This run uses the ASAP7 PDK with modified .lib files. The gates' delay, capacitance and power values were changed, so the results differ from those of the original ASAP7. The other PDK files (.lef, .gds, wire RC) are unchanged.

## config.mk

```make
export PLATFORM = asap7
export DESIGN_NAME = change_dispenser
export DESIGN_NICKNAME = d
export VERILOG_FILES = /design/src/rtl/change_dispenser.sv
export SDC_FILE = /design/constraint.sdc
export NUM_CORES = 1
export LEC_CHECK = 0
export BUFFER_PORTS_ARGS = -buffer_cell BUFx2_ASAP7_75t_R
export CORE_MARGIN = 1
export CORE_UTILIZATION = 55
export CORNER = TC
export DETAILED_ROUTE_END_ITERATION = 7
export PLACE_DENSITY_LB_ADDON = 0.15
export SETUP_SLACK_MARGIN = 10.0
export SLEW_MARGIN = 15
export SYNTH_ARGS = -nofsm -noshare
export SYNTH_HDL_FRONTEND = slang
export SYNTH_SLANG_ARGS = --single-unit
export TC_NLDM_LIB_FILES = /design/modified/asap7sc7p5t_AO_RVT_TT_nldm_211120.lib /design/modified/asap7sc7p5t_INVBUF_RVT_TT_nldm_220122.lib /design/modified/asap7sc7p5t_OA_RVT_TT_nldm_211120.lib /design/modified/asap7sc7p5t_SIMPLE_RVT_TT_nldm_211120.lib /design/modified/asap7sc7p5t_SEQ_RVT_TT_nldm_220123.lib
```

## constraint.sdc

```tcl
# times in ps, capacitances in fF
create_clock -name clk -period 634 [get_ports clk]
set_clock_uncertainty 15 [all_clocks]
set_input_delay 158.5 -clock clk [delete_from_list [all_inputs] [get_ports clk]]
set_output_delay 158.5 -clock clk [all_outputs]
set_load 2 [all_outputs]
```

## src/rtl/change_dispenser.sv

```systemverilog
// change_dispenser
// ----------------
// Pays out change and refunds through the coin-return hopper. A requested
// amount (in 0.5-yuan units) is broken down greedily into 10, 5, 1 and
// 0.5 yuan coins. One coin is requested at a time:
//   - each request is held until hop_ack arrives or the ack timeout expires;
//   - consecutive coins are separated by a settle gap.
//
// Ports
//   clk      : system clock, rising edge
//   reset    : asynchronous, active-low reset
//   start    : one-cycle payout request, honoured only while idle
//   amount   : amount to pay, 0.5-yuan units, sampled with start
//   clear    : leaves the FAULT state
//   refill   : reloads every stock counter (stock tracking builds only)
//   hop_ack  : hopper confirms one coin ejected (level, synchronous)
//   hop_req  : one-hot eject request, [3]=10y [2]=5y [1]=1y [0]=0.5y
//   busy     : high in every state except IDLE
//   done     : one-cycle pulse when the payout has completed
//   fault    : high while in FAULT
//   remain   : amount not yet dispensed, 0.5-yuan units
//
// Build option
//   STOCK_TRACK_EN : when defined, keeps an 8-bit stock counter per
//                    denomination. Empty denominations are skipped, and
//                    refill reloads the counters. When undefined, stock
//                    is infinite and refill is ignored.

module change_dispenser #(
    parameter int ACK_TIMEOUT = 1000,
    parameter int GAP_CYCLES  = 16,
    parameter int STOCK_INIT  = 20
) (
    input  logic       clk,
    input  logic       reset,
    input  logic       start,
    input  logic [7:0] amount,
    input  logic       clear,
    input  logic       refill,
    input  logic       hop_ack,
    output logic [3:0] hop_req,
    output logic       busy,
    output logic       done,
    output logic       fault,
    output logic [7:0] remain
);

    localparam logic [2:0] ST_IDLE   = 3'd0;
    localparam logic [2:0] ST_SELECT = 3'd1;
    localparam logic [2:0] ST_REQ    = 3'd2;
    localparam logic [2:0] ST_GAP    = 3'd3;
    localparam logic [2:0] ST_DONE   = 3'd4;
    localparam logic [2:0] ST_FAULT  = 3'd5;

    // One timer serves both the ack timeout and the settle gap.
    localparam int TMAX = (ACK_TIMEOUT > GAP_CYCLES) ? ACK_TIMEOUT : GAP_CYCLES;
    localparam int TW   = $clog2(TMAX + 1);
    localparam logic [TW-1:0] TIMEOUT_LAST = TW'(ACK_TIMEOUT - 1);
    localparam logic [TW-1:0] GAP_LAST     = TW'(GAP_CYCLES - 1);

    logic [2:0]    r_state;
    logic [TW-1:0] r_timer;
    logic [3:0]    r_hop_req;
    logic [7:0]    r_remain;
    logic          r_busy;
    logic          r_done;
    logic          r_fault;

    logic [2:0]    w_state_nxt;
    logic [TW-1:0] w_timer_nxt;
    logic [3:0]    w_hop_nxt;
    logic [7:0]    w_remain_nxt;
    logic [3:0]    w_avail;
    logic [3:0]    w_pick;
    logic [7:0]    w_coin_val;
    logic          w_take;

    // Value in 0.5-yuan units of the coin selected by a one-hot request.
    function automatic logic [7:0] coin_value(input logic [3:0] oh);
        case (oh)
            4'b1000: coin_value = 8'd20;
            4'b0100: coin_value = 8'd10;
            4'b0010: coin_value = 8'd2;
            4'b0001: coin_value = 8'd1;
            default: coin_value = 8'd0;
        endcase
    endfunction

    assign w_coin_val = coin_value(r_hop_req);
    assign w_take     = (r_state == ST_REQ) && hop_ack;

`ifdef STOCK_TRACK_EN
    logic [3:0][7:0] r_stock;

    // Per-denomination stock; a refill wins over a coincident decrement.
    always_ff @(posedge clk or negedge reset) begin
        if (!reset) begin
            for (int i = 0; i < 4; i++) r_stock[i] <= 8'(STOCK_INIT);
        end else if (refill) begin
            for (int i = 0; i < 4; i++) r_stock[i] <= 8'(STOCK_INIT);
        end else if (w_take) begin
            for (int i = 0; i < 4; i++) begin
                if (r_hop_req[i]) r_stock[i] <= r_stock[i] - 8'd1;
            end
        end
    end

    // A denomination may be chosen only while it still has coins.
    always_comb begin
        for (int i = 0; i < 4; i++) w_avail[i] = (r_stock[i] != 8'd0);
    end
`else
    logic w_unused_stock;
    assign w_unused_stock = refill | w_take;
    assign w_avail        = 4'b1111;
`endif

    // Greedy choice: the largest available coin that does not exceed remain.
    always_comb begin
        if (r_remain >= 8'd20 && w_avail[3]) begin
            w_pick = 4'b1000;
        end else if (r_remain >= 8'd10 && w_avail[2]) begin
            w_pick = 4'b0100;
        end else if (r_remain >= 8'd2 && w_avail[1]) begin
            w_pick = 4'b0010;
        end else if (r_remain >= 8'd1 && w_avail[0]) begin
            w_pick = 4'b0001;
        end else begin
            w_pick = 4'b0000;
        end
    end

    // Next-state and next-output computation for the payout sequencer.
    always_comb begin
        w_state_nxt  = r_state;
        w_timer_nxt  = r_timer;
        w_hop_nxt    = r_hop_req;
        w_remain_nxt = r_remain;
        case (r_state)
            ST_IDLE: begin
                if (start) begin
                    w_remain_nxt = amount;
                    w_state_nxt  = ST_SELECT;
                end else begin
                    w_hop_nxt = 4'b0000;
                end
            end
            ST_SELECT: begin
                if (r_remain == 8'd0) begin
                    w_state_nxt = ST_DONE;
                end else if (w_pick != 4'b0000) begin
                    w_hop_nxt   = w_pick;
                    w_timer_nxt = '0;
                    w_state_nxt = ST_REQ;
                end else begin
                    w_state_nxt = ST_FAULT;
                end
            end
            ST_REQ: begin
                // An ack in the timeout cycle still counts as a coin paid.
                if (hop_ack) begin
                    w_remain_nxt = r_remain - w_coin_val;
                    w_hop_nxt    = 4'b0000;
                    w_timer_nxt  = '0;
                    w_state_nxt  = ST_GAP;
                end else if (r_timer == TIMEOUT_LAST) begin
                    w_hop_nxt   = 4'b0000;
                    w_state_nxt = ST_FAULT;
                end else begin
                    w_timer_nxt = r_timer + TW'(1);
                end
            end
            ST_GAP: begin
                if (r_timer == GAP_LAST) begin
                    w_timer_nxt = '0;
                    w_state_nxt = ST_SELECT;
                end else begin
                    w_timer_nxt = r_timer + TW'(1);
                end
            end
            ST_DONE: begin
                w_state_nxt = ST_IDLE;
            end
            ST_FAULT: begin
                w_hop_nxt = 4'b0000;
                if (clear) begin
                    w_remain_nxt = 8'd0;
                    w_state_nxt  = ST_IDLE;
                end else begin
                    w_state_nxt = ST_FAULT;
                end
            end
            default: begin
                w_hop_nxt    = 4'b0000;
                w_remain_nxt = 8'd0;
                w_timer_nxt  = '0;
                w_state_nxt  = ST_IDLE;
            end
        endcase
    end

    // State and registered outputs; flags are decoded from the next state
    // so that they line up with it.
    always_ff @(posedge clk or negedge reset) begin
        if (!reset) begin
            r_state   <= ST_IDLE;
            r_timer   <= '0;
            r_hop_req <= 4'b0000;
            r_remain  <= 8'd0;
            r_busy    <= 1'b0;
            r_done    <= 1'b0;
            r_fault   <= 1'b0;
        end else begin
            r_state   <= w_state_nxt;
            r_timer   <= w_timer_nxt;
            r_hop_req <= w_hop_nxt;
            r_remain  <= w_remain_nxt;
            r_busy    <= (w_state_nxt != ST_IDLE);
            r_done    <= (w_state_nxt == ST_DONE);
            r_fault   <= (w_state_nxt == ST_FAULT);
        end
    end

    assign hop_req = r_hop_req;
    assign busy    = r_busy;
    assign done    = r_done;
    assign fault   = r_fault;
    assign remain  = r_remain;

endmodule
```

## asap7_excerpts/config.mk

```make
# Some lines of asap7/config.mk
# The design's config.mk overrides what is set with ?=.
export DONT_USE_CELLS          = *x1p*_ASAP7* *xp*_ASAP7*
export DONT_USE_CELLS          += SDF* ICG*
export IO_PLACER_H             ?= M4
export IO_PLACER_V             ?= M5
export MIN_ROUTING_LAYER       ?= M2
export MIN_CLK_ROUTING_LAYER   ?= M4
export MAX_ROUTING_LAYER       ?= M7
```

## asap7_excerpts/tech.lef

```lef
# Some lines of asap7/lef/asap7_tech_1x_201209.lef
LAYER M2
  TYPE ROUTING ;
  DIRECTION HORIZONTAL ;
  WIDTH 0.018 ;
  PITCH 0.045 0.036 ;
END M2
LAYER M3
  TYPE ROUTING ;
  DIRECTION VERTICAL ;
  PITCH 0.036 ;
  WIDTH 0.018 ;
END M3
LAYER M4
  TYPE ROUTING ;
  DIRECTION HORIZONTAL ;
  PITCH 0.048 ;
  WIDTH 0.024 ;
END M4
LAYER M5
  TYPE ROUTING ;
  DIRECTION VERTICAL ;
  PITCH 0.048 ;
  WIDTH 0.024 ;
END M5
LAYER M6
  TYPE ROUTING ;
  DIRECTION HORIZONTAL ;
  PITCH 0.064 ;
  WIDTH 0.032 ;
END M6
LAYER M7
  TYPE ROUTING ;
  DIRECTION VERTICAL ;
  PITCH 0.064 ;
  WIDTH 0.032 ;
  TYPE ROUTING ;
  DIRECTION VERTICAL ;
END M7
# Some lines of asap7/lef/asap7sc7p5t_28_R_1x_220121a.lef
SITE asap7sc7p5t
  CLASS CORE ;
  SIZE 0.054 BY 0.270 ;
END asap7sc7p5t
```

## asap7_excerpts/setRC.tcl

```tcl
# Some lines of asap7/setRC.tcl
# kohm/um and fF/um, for estimates until the routed wires are extracted.
set_layer_rc -layer M2 -resistance 4.62311E-02 -capacitance 1.84542E-01
set_layer_rc -layer M3 -resistance 3.63251E-02 -capacitance 1.53955E-01
set_layer_rc -layer M4 -resistance 2.03083E-02 -capacitance 1.89434E-01
set_layer_rc -layer M5 -resistance 1.93005E-02 -capacitance 1.71593E-01
set_layer_rc -layer M6 -resistance 1.18619E-02 -capacitance 1.76146E-01
set_layer_rc -layer M7 -resistance 1.25311E-02 -capacitance 1.47030E-01
set_wire_rc -signal -resistance 3.23151E-02 -capacitance 1.73323E-01
set_wire_rc -clock -resistance 5.13971E-02 -capacitance 1.44549E-01
```

## asap7_excerpts/modified/cells.lib

```liberty
/* modified .lib (not the original values) */
/* An excerpt, not the whole library; the values are the modified ones that the flow read. Cells:
   for some kinds of gate, the type with the most total area after synthesis of the first run. It
   also covers part of the worst setup path after synthesis of the first run. Delay tables are given
   for some arcs of that path, cut to the rows and columns near its slews and loads. Where several
   tables fit an arc's edges, the slowest sets its delay; tables that set no delay on this path are
   left out. The other tables are samples, cut to their first index points. All files have the units
   and conditions of the first. Everything else is left out. */
/* /design/modified/asap7sc7p5t_AO_RVT_TT_nldm_211120.lib (modified) */
library (asap7sc7p5t_AO_RVT_TT_nldm_211120) {
  delay_model : table_lookup;
  capacitive_load_unit (1,ff);
  leakage_power_unit : "1pW";
  time_unit : "1ps";
  voltage_unit : "1V";
  input_threshold_pct_fall : 50;
  input_threshold_pct_rise : 50;
  nom_voltage : 0.7;
  output_threshold_pct_fall : 50;
  output_threshold_pct_rise : 50;
  slew_lower_threshold_pct_fall : 10;
  slew_lower_threshold_pct_rise : 10;
  slew_upper_threshold_pct_fall : 90;
  slew_upper_threshold_pct_rise : 90;
  lu_table_template (delay_template_7x7_x1) {
    variable_1 : input_net_transition;
    variable_2 : total_output_net_capacitance;
  }
  cell (AO21x1_ASAP7_75t_R) {
    area : 0.08748;
    leakage_power () {
      value : 64.3065;
    }
    pin (Y) {
      direction : output;
      function : "(A1 * A2) + (B)";
    }
    pin (A1) {
      direction : input;
      capacitance : 0.656109;
    }
    pin (A2) {
      direction : input;
      capacitance : 0.672624;
    }
    pin (B) {
      direction : input;
      capacitance : 0.67347;
    }
  }
  cell (AOI221x1_ASAP7_75t_R) {
    area : 0.20412;
    pin (Y) {
      direction : output;
      function : "(!A1 * !B1 * !C) + (!A1 * !B2 * !C) + (!A2 * !B1 * !C) + (!A2 * !B2 * !C)";
      timing () {
        related_pin : "B1";
        timing_sense : negative_unate;
        timing_type : combinational;
        when : "(A1 * !A2 * B2 * !C)";
        cell_fall (delay_template_7x7_x1) {
          index_1 ("20, 40, 80");
          index_2 ("2.88, 5.76");
          values ( \
            "29.5275, 45.4224", \
            "35.954, 52.0157", \
            "47.3119, 65.1327" \
          );
        }
      }
    }
    pin (A1) {
      direction : input;
      capacitance : 1.04109;
    }
    pin (A2) {
      direction : input;
      capacitance : 0.985845;
    }
    pin (B1) {
      direction : input;
      capacitance : 1.04071;
    }
    pin (B2) {
      direction : input;
      capacitance : 0.992504;
    }
    pin (C) {
      direction : input;
      capacitance : 1.02572;
    }
  }
}
/* /design/modified/asap7sc7p5t_INVBUF_RVT_TT_nldm_220122.lib (modified) */
library (asap7sc7p5t_INVBUF_RVT_TT_nldm_211120) {
  lu_table_template (delay_template_7x7_x1) {
    variable_1 : input_net_transition;
    variable_2 : total_output_net_capacitance;
  }
  power_lut_template (power_template_7x7_x1) {
    variable_1 : input_transition_time;
    variable_2 : total_output_net_capacitance;
  }
  cell (BUFx6f_ASAP7_75t_R) {
    area : 0.1458;
    leakage_power () {
      value : 221.007;
    }
    pin (Y) {
      direction : output;
      function : "A";
      timing () {
        related_pin : "A";
        timing_sense : positive_unate;
        timing_type : combinational;
        cell_rise (delay_template_7x7_x1) {
          index_1 ("5, 10, 20");
          index_2 ("2.88, 5.76, 11.52");
          values ( \
            "17.4798, 20.3614, 25.4219", \
            "19.5397, 22.4153, 27.483", \
            "23.4733, 26.3373, 31.384" \
          );
        }
      }
    }
    pin (A) {
      direction : input;
      capacitance : 1.26301;
    }
  }
  cell (INVx1_ASAP7_75t_R) {
    area : 0.04374;
    leakage_power () {
      value : 21.4867;
    }
    pin (Y) {
      direction : output;
      function : "!A";
      timing () {
        related_pin : "A";
        timing_sense : negative_unate;
        timing_type : combinational;
        cell_rise (delay_template_7x7_x1) {
          index_1 ("10, 20, 40");
          index_2 ("1.44, 2.88");
          values ( \
            "10.6866, 15.9279", \
            "14.0471, 19.4714", \
            "19.0427, 25.9772" \
          );
        }
      }
      internal_power () {
        related_pin : "A";
        rise_power (power_template_7x7_x1) {
          index_1 ("5, 10, 20");
          index_2 ("0.72, 1.44, 2.88");
          values ( \
            "0.224916, 0.2308, 0.234776", \
            "0.215038, 0.22059, 0.22229", \
            "0.211575, 0.215085, 0.222061" \
          );
        }
      }
    }
    pin (A) {
      direction : input;
      capacitance : 0.576533;
    }
  }
}
/* /design/modified/asap7sc7p5t_OA_RVT_TT_nldm_211120.lib (modified) */
library (asap7sc7p5t_OA_RVT_TT_nldm_211120) {
  lu_table_template (delay_template_7x7_x1) {
    variable_1 : input_net_transition;
    variable_2 : total_output_net_capacitance;
  }
  cell (OA211x2_ASAP7_75t_R) {
    area : 0.11664;
    pin (Y) {
      direction : output;
      function : "(A1 * B * C) + (A2 * B * C)";
      timing () {
        related_pin : "B";
        timing_sense : positive_unate;
        timing_type : combinational;
        when : "(A1 * A2 * C)";
        cell_fall (delay_template_7x7_x1) {
          index_1 ("20, 40, 80, 160");
          index_2 ("1.44, 2.88, 5.76");
          values ( \
            "42.9453, 47.2501, 54.134", \
            "51.0687, 55.3166, 62.255", \
            "65.9736, 70.3393, 77.2486", \
            "88.6784, 93.6315, 101.193" \
          );
        }
      }
    }
    pin (A1) {
      direction : input;
      capacitance : 0.473449;
    }
    pin (A2) {
      direction : input;
      capacitance : 0.501401;
    }
    pin (B) {
      direction : input;
      capacitance : 0.381998;
    }
    pin (C) {
      direction : input;
      capacitance : 0.39232;
    }
  }
  cell (OAI21x1_ASAP7_75t_R) {
    area : 0.11664;
    leakage_power () {
      value : 127.477;
    }
    pin (Y) {
      direction : output;
      function : "(!A1 * !A2) + (!B)";
    }
    pin (A1) {
      direction : input;
      capacitance : 1.07903;
    }
    pin (A2) {
      direction : input;
      capacitance : 0.923922;
    }
    pin (B) {
      direction : input;
      capacitance : 1.21317;
    }
  }
}
/* /design/modified/asap7sc7p5t_SIMPLE_RVT_TT_nldm_211120.lib (modified) */
library (asap7sc7p5t_SIMPLE_RVT_TT_nldm_211120) {
  lu_table_template (delay_template_7x7_x1) {
    variable_1 : input_net_transition;
    variable_2 : total_output_net_capacitance;
  }
  power_lut_template (power_template_7x7_x1) {
    variable_1 : input_transition_time;
    variable_2 : total_output_net_capacitance;
  }
  cell (AND3x1_ASAP7_75t_R) {
    area : 0.08748;
    leakage_power () {
      value : 43.3268;
    }
    pin (Y) {
      direction : output;
      function : "(A * B * C)";
      timing () {
        related_pin : "C";
        timing_sense : positive_unate;
        timing_type : combinational;
        cell_fall (delay_template_7x7_x1) {
          index_1 ("5, 10, 20");
          index_2 ("0.72, 1.44, 2.88");
          values ( \
            "16.5917, 19.5357, 24.8913", \
            "18.5952, 21.5289, 26.9", \
            "22.3364, 25.2615, 30.6452" \
          );
        }
      }
    }
    pin (A) {
      direction : input;
      capacitance : 0.648731;
    }
    pin (B) {
      direction : input;
      capacitance : 0.608317;
    }
    pin (C) {
      direction : input;
      capacitance : 0.607519;
    }
  }
  cell (FAx1_ASAP7_75t_R) {
    area : 0.20412;
    leakage_power () {
      value : 120.948;
    }
    pin (CON) {
      direction : output;
      function : "(!A * !B) + (!A * !CI) + (!B * !CI)";
      timing () {
        related_pin : "B";
        timing_sense : negative_unate;
        timing_type : combinational;
        when : "(A * !CI)";
        cell_fall (delay_template_7x7_x1) {
          index_1 ("10, 20, 40");
          index_2 ("1.44, 2.88");
          values ( \
            "20.8799, 28.9723", \
            "24.0334, 32.2017", \
            "30.1202, 38.4433" \
          );
        }
      }
    }
    pin (SN) {
      direction : output;
      function : "(A * B * !CI) + (A * !B * CI) + (!A * B * CI) + (!A * !B * !CI)";
    }
    pin (A) {
      direction : input;
      capacitance : 2.15581;
    }
    pin (B) {
      direction : input;
      capacitance : 2.35612;
    }
    pin (CI) {
      direction : input;
      capacitance : 1.76346;
    }
  }
  cell (NAND2x1_ASAP7_75t_R) {
    area : 0.08748;
    leakage_power () {
      value : 78.4625;
    }
    pin (Y) {
      direction : output;
      function : "(!A) + (!B)";
      timing () {
        related_pin : "A";
        timing_sense : negative_unate;
        timing_type : combinational;
        cell_rise (delay_template_7x7_x1) {
          index_1 ("5, 10");
          index_2 ("0.72, 1.44");
          values ( \
            "9.85825, 12.6742", \
            "11.4879, 14.3963" \
          );
        }
      }
    }
    pin (A) {
      direction : input;
      capacitance : 0.990183;
    }
    pin (B) {
      direction : input;
      capacitance : 0.990331;
    }
  }
  cell (NOR2x1_ASAP7_75t_R) {
    area : 0.08748;
    leakage_power () {
      value : 51.6996;
    }
    pin (Y) {
      direction : output;
      function : "(!A * !B)";
      timing () {
        related_pin : "A";
        timing_sense : negative_unate;
        timing_type : combinational;
        cell_rise (delay_template_7x7_x1) {
          index_1 ("5, 10, 20");
          index_2 ("0.72, 1.44");
          values ( \
            "7.02708, 9.15136", \
            "8.16553, 10.3066", \
            "9.97305, 12.3555" \
          );
        }
      }
    }
    pin (A) {
      direction : input;
      capacitance : 0.951292;
    }
    pin (B) {
      direction : input;
      capacitance : 0.966321;
    }
  }
  cell (OR3x1_ASAP7_75t_R) {
    area : 0.08748;
    leakage_power () {
      value : 54.3326;
    }
    pin (Y) {
      direction : output;
      function : "(A) + (B) + (C)";
      internal_power () {
        related_pin : "C";
        rise_power (power_template_7x7_x1) {
          index_1 ("5, 10");
          index_2 ("0.72, 1.44");
          values ( \
            "0.160353, 0.167062", \
            "0.154441, 0.161025" \
          );
        }
      }
    }
    pin (A) {
      direction : input;
      capacitance : 0.573764;
    }
    pin (B) {
      direction : input;
      capacitance : 0.53647;
    }
    pin (C) {
      direction : input;
      capacitance : 0.536748;
    }
  }
  cell (OR5x1_ASAP7_75t_R) {
    area : 0.11664;
    pin (Y) {
      direction : output;
      function : "(A) + (B) + (C) + (D) + (E)";
      timing () {
        related_pin : "D";
        timing_sense : positive_unate;
        timing_type : combinational;
        cell_fall (delay_template_7x7_x1) {
          index_1 ("40, 80");
          index_2 ("0.72, 1.44");
          values ( \
            "65.273, 71.0376", \
            "72.2052, 78.1192" \
          );
        }
      }
    }
    pin (A) {
      direction : input;
      capacitance : 0.501161;
    }
    pin (B) {
      direction : input;
      capacitance : 0.455577;
    }
    pin (C) {
      direction : input;
      capacitance : 0.453966;
    }
    pin (D) {
      direction : input;
      capacitance : 0.454577;
    }
    pin (E) {
      direction : input;
      capacitance : 0.490766;
    }
  }
  cell (TIEHIx1_ASAP7_75t_R) {
    area : 0.04374;
    leakage_power () {
      value : 0.429648;
    }
    pin (H) {
      direction : output;
      function : "1";
    }
  }
  cell (XOR2x1_ASAP7_75t_R) {
    area : 0.17496;
    leakage_power () {
      value : 143.884;
    }
    pin (Y) {
      direction : output;
      function : "(A * !B) + (!A * B)";
    }
    pin (A) {
      direction : input;
      capacitance : 1.65571;
    }
    pin (B) {
      direction : input;
      capacitance : 1.65961;
    }
  }
  cell (XOR2x2_ASAP7_75t_R) {
    area : 0.16038;
    pin (Y) {
      direction : output;
      function : "(A * !B) + (!A * B)";
      timing () {
        related_pin : "A";
        timing_sense : positive_unate;
        timing_type : combinational;
        when : "!B";
        cell_fall (delay_template_7x7_x1) {
          index_1 ("40, 80");
          index_2 ("1.44, 2.88, 5.76");
          values ( \
            "46.2386, 50.721, 58.0702", \
            "58.6354, 63.3354, 70.9095" \
          );
        }
      }
    }
    pin (A) {
      direction : input;
      capacitance : 1.00371;
    }
    pin (B) {
      direction : input;
      capacitance : 1.05951;
    }
  }
}
/* /design/modified/asap7sc7p5t_SEQ_RVT_TT_nldm_220123.lib (modified) */
library (asap7sc7p5t_SEQ_RVT_TT_nldm_220123) {
  lu_table_template (delay_template_7x7) {
    variable_1 : input_net_transition;
    variable_2 : total_output_net_capacitance;
  }
  power_lut_template (passive_power_template_7x1) {
    variable_1 : input_transition_time;
  }
  cell (DFFASRHQNx1_ASAP7_75t_R) {
    area : 0.37908;
    leakage_power () {
      value : 155.82;
    }
    pin (QN) {
      direction : output;
      function : "IQN";
      timing () {
        related_pin : "CLK";
        timing_sense : non_unate;
        timing_type : rising_edge;
        cell_fall (delay_template_7x7) {
          index_1 ("5, 10");
          index_2 ("1.44, 2.88, 5.76, 11.52");
          values ( \
            "61.0397, 70.5769, 84.6776, 107.373", \
            "62.8508, 72.3927, 86.4932, 109.194" \
          );
        }
      }
    }
    pin (CLK) {
      direction : input;
      capacitance : 0.569366;
      internal_power () {
        when : "(!D * !RESETN * !SETN * !QN)";
        rise_power (passive_power_template_7x1) {
          index_1 ("5, 10, 20");
          values ( \
            "0.440573, 0.435778, 0.427726" \
          );
        }
      }
    }
    pin (D) {
      direction : input;
      capacitance : 0.690865;
    }
    pin (RESETN) {
      direction : input;
      capacitance : 0.909942;
    }
    pin (SETN) {
      direction : input;
      capacitance : 1.32772;
    }
    ff (IQN,IQNN) {
      clear : "!SETN";
      clocked_on : "CLK";
      next_state : "!D";
      preset : "!RESETN";
    }
  }
}
```

# results with the modified .lib
# Word-level counts from Yosys, hierarchy flattened
# Cells that the tools add are included.
# totals
elab_cells	76
reg_bits	28
output_inout_bits	15
# op_classes
n_mux	29
bitwise	3
n_reduce_logical	10
n_lt_le_gt_ge	4
n_addsub	2
n_eq_ne	21
# ops
op	n
$mux W10	5
$pmux W10 S4	1
$pmux W8 S4	1
$mux W3	8
$mux W4	6
$mux W8	3
$pmux W5 S4	1
$pmux W4 S4	1
$pmux W3 S5	1
$eq A3 B3 Y1 const B	4
$ne A2 B2 Y1 const B	6
$add A10 B1 Y10 const B	1
$eq A10 B10 Y1 const B	1
$eq A10 B4 Y1 const B	1
$ge A8 B1 Y1 const B	1
$ge A8 B2 Y1 const B	1
$ge A8 B4 Y1 const B	1
$ge A8 B5 Y1 const B	1
$logic_not A8 Y1	1
$reduce_and A4 Y1	2
$sub A8 B8 Y8	1
$eq A3 B2 Y1 const B	2
$reduce_or A3 Y1	2
$reduce_and A5 Y1	1
14 further kinds	16

# Longest topological paths before layout
# Gate-level depths: netlist of the first run.
# depth
depth_word	10
mapped_depth	9
ltp_nobuf	9

# Least setup slack after synthesis of the first run
# Ideal clock, no wire load.
# synth_timing
path_type	reg-to-reg
startpoint	reg r_hop_req[1] (netlist: hop_req[1])
endpoint	reg r_remain[4] (netlist: remain[4])
path_stages_with_launch	10
setup_ps	9.2
slack_ps	220.1
required_ps	609.8
arrival_time_ps	389.7
n_path_buf	0
path_cell_list	DFFASRHQNx1 -> XOR2x2 -> AND3x1 -> INVx1 -> FAx1 -> OR5x1 -> OAI21x1 -> AOI221x1 -> OA211x2 -> OA22x2
# synth_between
elab_chain_len	5
elab_cells_between_ends	8
# synth_lines
item	line	text
start: declaration	63	logic [3:0] r_hop_req;
start signal: assignment	216	r_hop_req <= w_hop_nxt;
$eq A4 B1 Y1, or another cell as far along	80	case (oh)
$pmux W5 S4 (*)	80	
$sub A8 B8 Y8 (*)	162	w_remain_nxt = r_remain - w_coin_val;
$mux W8 (*)	161	if (hop_ack) begin
$pmux W8 S4 (*)	139	case (r_state)
end signal: assignment	217	r_remain <= w_remain_nxt;
end: declaration	64	logic [7:0] r_remain;
# Mark *: on every way between the ends. The rest lies on a longest branch, timed or not. The select of a mux whose other input is x is not followed.
# A chain may end at the register's enable or synchronous reset.

# Worst setup path in the final report of the first run
# Ends and elaborated chain as after synthesis.

# Cells and area after synthesis of the first run, for the excerpt's cell types
# synth_cells_by_type
cell	n	total_area_um2
DFFASRHQNx1	28	10.614
OR3x1	18	1.575
INVx1	29	1.268
AND3x1	13	1.137
AO21x1	13	1.137
OAI21x1	9	1.050
NAND2x1	9	0.787
AOI221x1	3	0.612
OA211x2	4	0.467
BUFx6f	3	0.437
NOR2x1	5	0.437
OR5x1	3	0.350
XOR2x1	2	0.350
FAx1	1	0.204
XOR2x2	1	0.160
TIEHIx1	1	0.044
types not in the excerpt (26)	76	9.054
all cells	218	29.685

# Worst setup path after synthesis of the first run, arc by arc
# Ideal clock, no wire load.
# synth_path_start
path_type	reg-to-reg
launch_clock_arrival_ps	0.0
# synth_arcs
cell	arc	edges	input_slew_ps	load_fF	cell_delay_ps
DFFASRHQNx1	CLK -> QN	rise -> fall	0.0	4.21	75.3
XOR2x2	A -> Y	fall -> fall	49.0	0.59	46.4
AND3x1	C -> Y	fall -> fall	12.3	1.41	22.3
INVx1	A -> Y	fall -> rise	14.9	2.36	15.7
FAx1	B -> CON	rise -> fall	22.1	2.20	29.0
OR5x1	D -> Y	fall -> fall	42.4	1.21	69.6
OAI21x1	B -> Y	fall -> rise	25.7	1.03	12.9
AOI221x1	B1 -> Y	rise -> fall	26.8	3.64	35.9
OA211x2	B -> Y	fall -> fall	56.4	0.49	54.3
OA22x2	B1 -> Y	fall -> fall	13.6	0.69	28.3
# synth_path_end
arrival_time_ps	389.7
required_ps	609.8
slack_ps	220.1

# results with the modified .lib
==> results of run 1 <==
[kinds of logic after synthesis]
group	synth area share [%]
AND/OR/NAND/NOR	27.21
AO/OA/AOI/OAI	24.51
buffers and inverters	8.301
flip-flops	35.76
XOR/XNOR	3.389
adder cells (fa/ha/maj)	0.6876
other	0.1473
[cell type report]
class,instances,area (um2)
timing repair buffer,27,1.968
tie,28,1.225
multi-input combinational,148,16.56
inverter,30,1.327
tap,52,1.516
sequential,28,10.61
clock inverter,1,0.08748
fill,303,17.66
clock buffer,3,0.2187
[worst max path at each step]
stage | to | slack (ps) | cells after the start
after floorplan | remain[4]$_DFFE_PN0P_ | 220 | 9
after global placement | remain[7]$_DFFE_PN0P_ | 189 | 7
after detailed placement | remain[7]$_DFFE_PN0P_ | 187 | 7
after CTS | remain[4]$_DFFE_PN0P_ | 198 | 9
after global routing | remain[4]$_DFFE_PN0P_ | 184 | 9
final | remain[4]$_DFFE_PN0P_ | 197 | 9
[state kept, by name, summed over array words and instances, names as in the netlist]
signal / flops
r_timer: 10
remain: 8
hop_req: 4
r_state: 3
busy: 1
done: 1
fault: 1
[cells in the mapped netlist (all sizes together)]
master | count | share of area [%]
AO22 | 5 | 2.2
OR2 | 3 | 0.98
FA | 1 | 0.69
INV | 30 | 4.5
BUF | 11 | 3.8
AND5 | 5 | 2.6
OA21 | 10 | 3.4
OAI21 | 9 | 3.5
OA211 | 4 | 1.6
AOI211 | 2 | 1.2
OA22 | 4 | 2.0
AO21 | 13 | 3.8
OR3 | 20 | 6.0
XNOR2 | 3 | 1.7
AO32 | 3 | 1.2
AOI221 | 3 | 2.1
NAND2 | 9 | 2.7
XOR2 | 3 | 1.7
OR5 | 3 | 1.2
AND4 | 13 | 4.6
DFFASRHQN | 28 | 36
AND2 | 8 | 2.6
OA221 | 1 | 0.79
TIEHI | 1 | 0.15
NOR2 | 5 | 1.5
AO221 | 3 | 1.5
AO211 | 1 | 0.79
NOR3 | 2 | 1.1
OAI22 | 1 | 0.49
AND3 | 14 | 4.2
[power by group through the flow]
stage	Sequential [W]	Clock, W	Combinational [W]
global route	0.000134	0.0000280	0.000242
global placement	0.000134	0	0.000231
CTS	0.000132	0.0000268	0.000233
floorplan	0.000121	0	0.000229
detailed placement	0.000134	0	0.000232
finish	0.000132	0.0000265	0.000233
[worst min-delay path: cells and delay by family (launching register included)]
kind / cells / cell delay [ps]
simple gates: 1 / 20
compound gates: 1 / 12
flops: 1 / 79
[metrics by stage]
stage	hold slack (ps)	util [%]
floorplan	66.28	-
global placement	70.18	64.90
detailed placement	71.21	64.90
CTS	69.78	65.50
global route	73.65	65.50
finish	69.97	65.50
[metal layers]
layer / global-route usage [%] / part of all wire (%) / wire (um)
M4: 2.016 / 10 / 58
M3: 14.54 / 46 / 259
M6: 0 / 0 / 0
M2: 19.67 / 40 / 224
M5: 2.252 / 2.9 / 16
M7: 0 / 0 / 0
==> results by group, run 1 <==
Critical path
  • Largest delay contributor family on the critical path: compound AO/OA/AOI/OAI gates
  • Crit path launch type: flip-flop
  • Critical Path AT: 499 ps
  • CP cell instances: XOR2x2, AND3x1, INVx1, FAx1, OR5x1, OAI21x1, AOI221x1, OA211x2, OA22x2
  • Setup slack, reg-to-reg: just under 200 ps
  • Buf+Inv Stages, Crit Path: 1
  • Worst r2r src: hop_req[1]$_DFFE_PN0P_
  • CP Capture Type: flip-flop
  • Crit Path Max Fanout: 6
  • Crit Reg-Reg Endpoint: remain[4]$_DFFE_PN0P_
  • Worst path required time: a little under 700 ps
  • Slowest Stage Delay on Critical Path: 98 ps
  • Slowest CP cell: DFFASRHQNx1
  • Critical path class: flip-flop to flip-flop
  • FF-to-FF path depth: 9
  • Worst Setup SP: hop_req[1]$_DFFE_PN0P_

Routing
  • Number of vias in the routed layout: ~2200
  • ANT nets after route: 0
  • Drt initial violations: between 70 and 80
  • Mean routed wirelength per cell: between 1.5 and 2 um
  • Post-route DRC: 0
  • Drt via density: 7.060
  • Pre-Repair DR Iteration Count: 4
  • Routed wire length: 558 um

Power and ir drop
  • Switch share: between 30% and 40%
  • Tot Pwr: around 0.00039 W
  • Switching power total: 0.0001535 W
  • PD cells: between 10000 and 15000 mW/mm2
  • Worst vdd ir: between 2 and 2.5 mV
  • Clock power share: ~7%
  • Combinational share of power: between 50% and 60%
  • Seq pwr share: 33.7%
  • Leak pwr: 13.18 nW
  • Int Pwr: between 0.0002 and 0.00025 W

Placed design
  • Pre-CTS setup slack: around 190 ps
  • Dpl cell area: 33.21 um2
  • Post-Place Cells: roughly 310
  • GPL Wtd Cong: about 0.52
  • Dpl hpwl: between 400 and 500 um
  • Input/output buffers: 27

STA
  • Tmin final: roughly 440 ps
  • Final Hold Vio Count: 0
  • F_max: 2.286 GHz
  • Setup Viol. Count Final: 0
  • Unrepaired setup endpoints after global routing: false
  • Fin. max-slew vios: 0
  • Tcrit/Tclk final: just under 70%
  • Worst Tran Pin Value: ~170 ps
  • Slew headroom: 46.68%
  • Setup_tns: 0 ps
  • Fin worst setup slack: between 150 and 200 ps

Min path
  • Hold Path Origin: r_timer[1]$_DFFE_PN0P_
  • Hold depth: 2
  • Worst hold path endpoint: r_timer[1]$_DFFE_PN0P_
  • Worst Hold Class: flip-flop to flip-flop

Layout
  • Post-Layout Inst Area: about 34 um2
  • Most frequent cells in the layout: BUFx2 (30), INVx1 (29), DFFASRHQNx1 (28), TIEHIx1 (28), OR3x1 (18)
  • Nets@finish: 281
  • Layout cell share with drive strength beyond 1: 27.17%
  • Inserted Diodes: 0
  • Cell Count, Final, Fillers Out: approximately 320
  • Commonest non-fill, non-tap cell in the layout: BUFx2
  • Synth-to-layout area growth: 12.92%

Status
  • Status: complete, no violations

Clock tree
  • CTS buffer count: 3
  • Resize count post-CTS: 0
  • Root Driver: BUFx2
  • CTS Buffer Depth: 2
  • Hold_buf cts: 0
  • H-tree depth: 1
  • CTS tree: done
  • Clock transition at path regs: between 60 and 70 ps
  • Clock Sinks: 28
  • Post-CTS Setup Bufs: 0
  • Clock Latency Late Sink: 69 ps

GRT
  • Vias in the first global route: roughly 2000
  • All-layer global routing usage: approximately 7.9%
  • Largest net degree at the start of global routing: 29
  • Total gr overflow: 0
  • First-pass GRT wire length: 896 um

Floorplan
  • Die area: a little under 90 um2
  • Ports: 29
  • Die height: 9.346 um
  • Starting density of the core: between 50% and 60%
  • Core box area: about 51 um2
  • Die X: 9.346 um
  • Core Rows: 26

Logic synthesis
  • Syn Area/Cell: approximately 0.14 um2
  • Cells after synthesis: about 220
  • Synthesized flop and latch total: 28
  • Seq/Total Area, Yosys: between 30% and 40%
  • Synth unique cells: 42
  • Synth warn: 1
  • Synthesized cell area: roughly 30 um2

Run
  • Max-cap check violation count: 0
Power figures use the tool's default switching activity.
==> run 2, diff against run 1 <==
ABC_AREA = 1   (was not set)
CORE_UTILIZATION = 54   (was 55)
clock period = 370 ps   (was 634 ps; I/O delays follow)
# results with the modified .lib
==> run 2 against run 1 <==
  * Non-clock buffer count increased by 5
  * Utilization decreased by 1.8 points
  * Via count increased by 0.94%
  * Final area increased by 17%
  * Worst setup slack got worse by 160 ps
  * Sequential cell count unchanged
  * Maximum frequency increased by 30%
  * Clock power increased by 69%
  * Count of clock-buffer cells in the layout unchanged
  * Worst hold slack got worse by 41 ps
  * Critical endpoint is now remain[2]$_DFFE_PN0P_
  * Largest power group unchanged
==> results by group, run 2 <==
Status
  • Status: complete, no violations

Logic synthesis
  • Top cell type by total area after synthesis: DFFASRHQNx1
  • Synthesized flop and latch total: 28
  • Most frequent cells after synthesis: NOR2x1 (61), INVx1 (37), DFFASRHQNx1 (28)
  • Seq/Total Area, Yosys: between 30% and 40%
  • Synth Flop Type: DFFASRHQNx1
  • Cells after synthesis: between 200 and 300
  • Top area cells in the synthesized netlist: DFFASRHQNx1 (31%), NOR2x1 (16%), NOR3x1 (5.6%), INVx1 (4.7%), OAI21x1 (4.5%)
  • Syn Area/Cell: approximately 0.13 um2
  • Ys async rst share: 100.0%
  • Synth top area share: a little under a third
  • Synthesized cell area: 34.07 um2
  • Cell with the most instances after synthesis: NOR2x1
  • Synth unique cells: 36
  • Synth warn: 1

Routing
  • Pre-Repair DR Iteration Count: 3
  • Wl on M2: between 200 and 250 um
  • Number of vias in the routed layout: approximately 2300
  • M4 WL: roughly 36 um
  • Mean routed wirelength per cell: ~1.4 um
  • ANT nets after route: 0
  • Routed M3 length: 268 um
  • Post-route DRC: 0
  • Drt initial violations: 12
  • Drt via density: between 5 and 6
  • Routed wire length: ~540 um

Layout
  • Max reg flops: 10
  • Commonest non-fill, non-tap cell in the layout: NOR2x1
  • Reg area: approximately 11 um2
  • Layout cell share with drive strength beyond 1: 26.38%
  • Inserted Diodes: 0
  • Nets@finish: approximately 340
  • Multi-input logic area: about 20 um2
  • Synth-to-layout area growth: 15.36%
  • Biggest register: r_timer
  • Post-Layout Inst Area: 39.31 um2
  • # fillers: 360
  • Most frequent cells in the layout: NOR2x1 (61), INVx1 (37), BUFx2 (30)

Floorplan
  • Core Rows: 29
  • Starting density of the core: a little under three fifths
  • Ports: 29
  • Core box area: 61.73 um2
  • Die X: ~9.9 um
  • Die height: 9.943 um
  • Die area: 98.86 um2

Power and ir drop
  • Switching power total: approximately 0.00034 W
  • Leak pwr: around 16 nW
  • Combinational share of power: between 60 and 70%
  • Clock power share: around 5.7%
  • Seq pwr share: around a quarter
  • PD cells: 19900 mW/mm2
  • Switch share: between 40% and 50%
  • Int Pwr: 0.0004374 W
  • Tot Pwr: ~0.00078 W
  • Worst vdd ir: around 4.5 mV

Placed design
  • Input/output buffers: 27
  • Dpl hpwl: ~440 um
  • Dpl cell area: between 30 and 40 um2
  • GPL Wtd Cong: 0.5709

STA
  • Worst Tran Pin Value: 173.0 ps
  • Unrepaired setup endpoints after global routing: false
  • Slew headroom: ~46%
  • Tcrit/Tclk final: between 90% and 100%
  • Tmin final: 337.3 ps
  • F_max: slightly below 3 GHz
  • Setup_tns: 0 ps
  • Final Hold Vio Count: 0
  • Fin. max-slew vios: 0
  • Setup Viol. Count Final: 0

GRT
  • Vias in the first global route: ~2100
  • Largest net degree at the start of global routing: 29
  • All-layer global routing usage: under 10%
  • First-pass GRT wire length: 922 um
  • Total gr overflow: 0

Clock tree
  • Resize count post-CTS: 0
  • Root Driver: BUFx2
  • H-tree depth: 1
  • Clock Sinks: 28
  • Clock transition at path regs: around 73 ps
  • CTS tree: done
  • Clock Latency Late Sink: approximately 71 ps
  • CTS buffer count: 3
  • CTS Buffer Depth: 2

Critical path
  • Crit path launch type: flip-flop
  • Critical path class: flip-flop to flip-flop
  • Crit Path Max Fanout: 5
  • Critical Path AT: 368 ps
  • Worst path required time: 401 ps
  • CP Capture Type: flip-flop

Min path
  • Worst Hold Class: primary input to async pin

Run
  • Max-cap check violation count: 0
-- run 2: changes by cell type after synthesis, moves of 8 or more --
cell	previous run	this run
OR3x1	18	4
AND3x1	13	3
AND4x1	11	3
INVx1	29	37
OA21x2	10	2
NOR2x1	5	61
NAND2x2	0	10
NOR3x1	2	12
-- run 2: final timing paths --
kind | from | endpoint | slack [ps] | depth (start not counted)
worst min-delay path | reset | r_timer[8]$_DFFE_PN0P_ | 29 | 1
worst max register to register | hop_req[1]$_DFFE_PN0P_ | remain[2]$_DFFE_PN0P_ | 33 | 8
worst max-delay path | hop_req[1]$_DFFE_PN0P_ | remain[2]$_DFFE_PN0P_ | 33 | 8
min in group clk | amount[4] | remain[4]$_DFFE_PN0P_ | 32 | 4
max in group asynchronous | reset | r_timer[3]$_DFFE_PN0P_ | 269 | 1
worst min register to register | hop_req[1]$_DFFE_PN0P_ | hop_req[1]$_DFFE_PN0P_ | 48 | 1
-- run 2: per-layer routing --
metal	GRT usage (%)	part of all wire, %	up-vias
M7	0	0	-
M6	0	0	0
M5	1.510	2.2	0
M4	1.572	6.7	18
M3	14.48	50	84
M2	16.35	41	1236
M1	-	-	921
-- run 2: cell type report --
type	count	area share, %
Tie cell	28	3.116
Inverter	51	6.602
Sequential cell	28	27.00
Timing Repair Buffer	32	6.120
Multi-Input combinational cell	183	52.08
Tap cell	58	4.303
Clock buffer	3	0.5564
Clock inverter	1	0.2226
-- run 2: worst max-delay path, cell delays in order (launching register included) --
cell,delay (ps)
DFFASRHQNx1,89
NAND2x1,41
NOR2x1,22
NOR2x1,21
FAx1,44
NAND2x1,25
AND3x1,31
OAI21x1,13
OAI21x1,11
-- run 2: kinds of logic after synthesis --
logic type / share of synthesized area [%]
other cells: 0.1284
simple gates: 40.65
fa+ha+maj: 0.5991
xor+xnor: 3.808
flops: 31.15
compound gates: 15.02
buf+inv: 8.644
-- run 2: power groups by stage --
stage	registers [W]	clock network, W	logic (W)
2_1_floorplan	0.000204	0	0.000487
3_5_place_dp	0.000211	0	0.000529
5_1_grt	0.000204	0.0000479	0.000561
6_report	0.000201	0.0000447	0.000536
4_1_cts	0.000202	0.0000457	0.000539
3_3_place_gp	0.000211	0	0.000527
-- run 2: timing repair --
item                                   CTS  global route
hold buffers                             0             0
setup buffers                            1             0
endpoints found under the hold margin    0             0
setup endpoints to repair                1             0
-- run 2: metrics by stage --
step	util [%]	hold WS, ps	setup slack (ps)	instances
finish	63.68	28.87	32.74	384
global route	63.68	28.81	17.96	384
CTS	63.68	29.81	31.00	384
detailed placement	63.04	49.89	38.09	379
global placement	63.04	48.77	38.41	379
floorplan	-	46.89	47.51	292
==> run 3, diff against run 2 <==
CTS_CLUSTER_SIZE = 12   (was not set)
clock period = 270 ps   (was 370 ps; I/O delays follow)
# results with the modified .lib
==> run 3 against run 2 <==
  * The flow now finishes with violations (negative setup slack)
  * Critical path depth is 3 higher
  * Routed wire length up 33%
  * Maximum frequency rose by 2.8%
  * Final area is 27% higher
  * Via count up 24%
==> results by group, run 3 (same netlist as run 2, synthesis figures left out) <==
Status
  • Status: finished with violations
  • Violated checks: negative setup slack

STA
  • F_max: about 3.0 GHz
  • Fin worst setup slack: -57.94 ps
  • Tcrit/Tclk final: 121.5%
  • Setup Viol. Count Final: 38
  • Final Hold Vio Count: 0
  • Slew headroom: 45.75%
  • Worst Tran Pin Value: about 170 ps
  • Unrepaired setup endpoints after global routing: true
  • Fin. max-slew vios: 0
  • Tmin final: ~330 ps

GRT
  • Gr busiest metal: M2
  • Vias in the first global route: about 2700
  • GRT M4 Usage: approximately 2.2%
  • All-layer global routing usage: a little under a tenth
  • Largest net degree at the start of global routing: 29
  • Total gr overflow: 0
  • Grt M3 use: roughly a fifth
  • M2 Track Usage GR: 21.92%
  • First-pass GRT wire length: between 1000 and 1500 um

Layout
  • Inserted Diodes: 0
  • Biggest register: r_timer
  • Nets@finish: roughly 440
  • # fillers: 291
  • Most frequent cells in the layout: BUFx3 (91), NOR2x1 (57), DFFASRHQNx1 (28), TIEHIx1 (28), INVx1 (27)
  • Synth-to-layout area growth: 46.30%
  • Commonest non-fill, non-tap cell in the layout: BUFx3
  • Max reg flops: 10
  • Layout cell share with drive strength beyond 1: 46.90%
  • Fin util: 80.75%

Critical path
  • Largest delay contributor family on the critical path: simple AND/OR/NAND/NOR gates
  • Crit path launch type: flip-flop
  • Slowest CP cell: DFFASRHQNx1
  • Buf+Inv Stages, Crit Path: 2
  • Worst Setup SP: hop_req[2]$_DFFE_PN0P_
  • CP Capture Type: flip-flop
  • Most used cell, CP: NOR2x1
  • Slowest Stage Delay on Critical Path: between 80 and 90 ps
  • Worst r2r src: hop_req[2]$_DFFE_PN0P_
  • Critical Path AT: 366 ps
  • Critical path class: flip-flop to flip-flop
  • Crit Path Max Fanout: 4
  • Worst path required time: between 300 and 400 ps
  • CP cell instances: INVx2, NAND2x2, NOR2x1, NOR2x1, FAx1, NOR3x1, NOR3x1, INVx2, AOI21x1, NOR2x1, NOR2x1

Floorplan
  • Starting density of the core: a little under three fifths
  • Die X: 9.943 um
  • Die area: between 90 and 100 um2
  • Ports: 29
  • Core box area: about 62 um2
  • Core Rows: 29
  • Die height: between 9 and 10 um

Min path
  • Worst Hold Class: primary input to async pin

Routing
  • Wl on M2: around 280 um
  • ANT nets after route: 0
  • Mean routed wirelength per cell: about 1.5 um
  • M4 WL: ~70 um
  • Post-route DRC: 0
  • Number of vias in the routed layout: 2792
  • Routed M3 length: 352 um
  • Drt initial violations: 19
  • Pre-Repair DR Iteration Count: 2
  • Routed wire length: 719 um
  • Drt via density: just under 6

Power and ir drop
  • Worst vdd ir: a little under 7 mV
  • Leak pwr: between 20 and 30 nW
  • PD cells: approximately 28000 mW/mm2
  • Tot Pwr: between 0.001 and 0.0015 W

Clock tree
  • CTS tree: done
  • Clock transition at path regs: 69 ps
  • Clock Latency Late Sink: ~70 ps
  • CTS buffer count: 3
  • Clock Sinks: 28
  • CTS Buffer Depth: 2
  • Root Driver: BUFx2
  • Hold_buf cts: 0
  • H-tree depth: 1

Placed design
  • Dpl hpwl: between 500 and 600 um
  • Input/output buffers: 27
  • GPL Wtd Cong: 0.5407

Run
  • Max-cap check violation count: 0
-- run 3: stage by stage --
step	instances	instance area [um2]	TNS (ps)	setup slack (ps)	hold slack, ps
after global routing	478	49.85	-1535	-67.41	1.136
final	478	49.85	-1188	-57.94	3.806
after floorplan	292	35.55	-491.6	-43.41	30.28
after CTS	469	48.76	-1141	-54.03	3.785
after detailed placement	440	44.83	-558.4	-42.28	55.02
after global placement	440	44.83	-491.2	-37.65	54.59
-- run 3: routing by layer --
layer / part of all wire, % / vias up
M1: - / 1108
M5: 2.1 / 0
M2: 39 / 1530
M4: 9.7 / 21
M3: 49 / 133
M6: 0 / 0
M7: 0 / -
-- run 3: power by group --
| group | internal [W] | total (W) | leakage, nW | switching (W) |
|---|---|---|---|---|
| clock network | 0.0000164 | 0.0000618 | 0.153 | 0.0000453 |
| registers | 0.000234 | 0.000270 | 2.35 | 0.0000364 |
| logic | 0.000599 | 0.00108 | 24.0 | 0.000482 |
-- run 3: final timing paths --
kind	to	slack, ps	cells past startpoint
setup reg to reg	remain[6]$_DFFE_PN0P_	-58	11
hold reg to reg	r_timer[4]$_DFFE_PN0P_	53	1
max in group asynchronous	r_timer[6]$_DFFE_PN0P_	195	1
setup / recovery	remain[6]$_DFFE_PN0P_	-58	11
hold / removal	r_timer[2]$_DFFE_PN0P_	4	1
min in group clk	remain[6]$_DFFE_PN0P_	6	4
-- run 3: repair_timing --
item | in CTS | in global routing
pin swaps | 25 | 10
gates resized for setup | 49 | 6
setup buffers | 23 | 9
setup endpoints to repair | 42 | 42
gates cloned | 2 | 0
endpoints found under the hold margin | 0 | 0
-- run 3: cell type report --
type / instances / area (um2) / area share, %
repair buffers: 124 / 11.90 / 23.87
clock buffers: 3 / 0.2187 / 0.4387
inverters: 51 / 2.843 / 5.703
tie cells: 28 / 1.225 / 2.457
multi-input cells: 184 / 21.18 / 42.50
clock inverters: 1 / 0.08748 / 0.1755
repair inverters: 1 / 0.08748 / 0.1755
flip-flops and latches: 28 / 10.61 / 21.29
well taps: 58 / 1.691 / 3.393
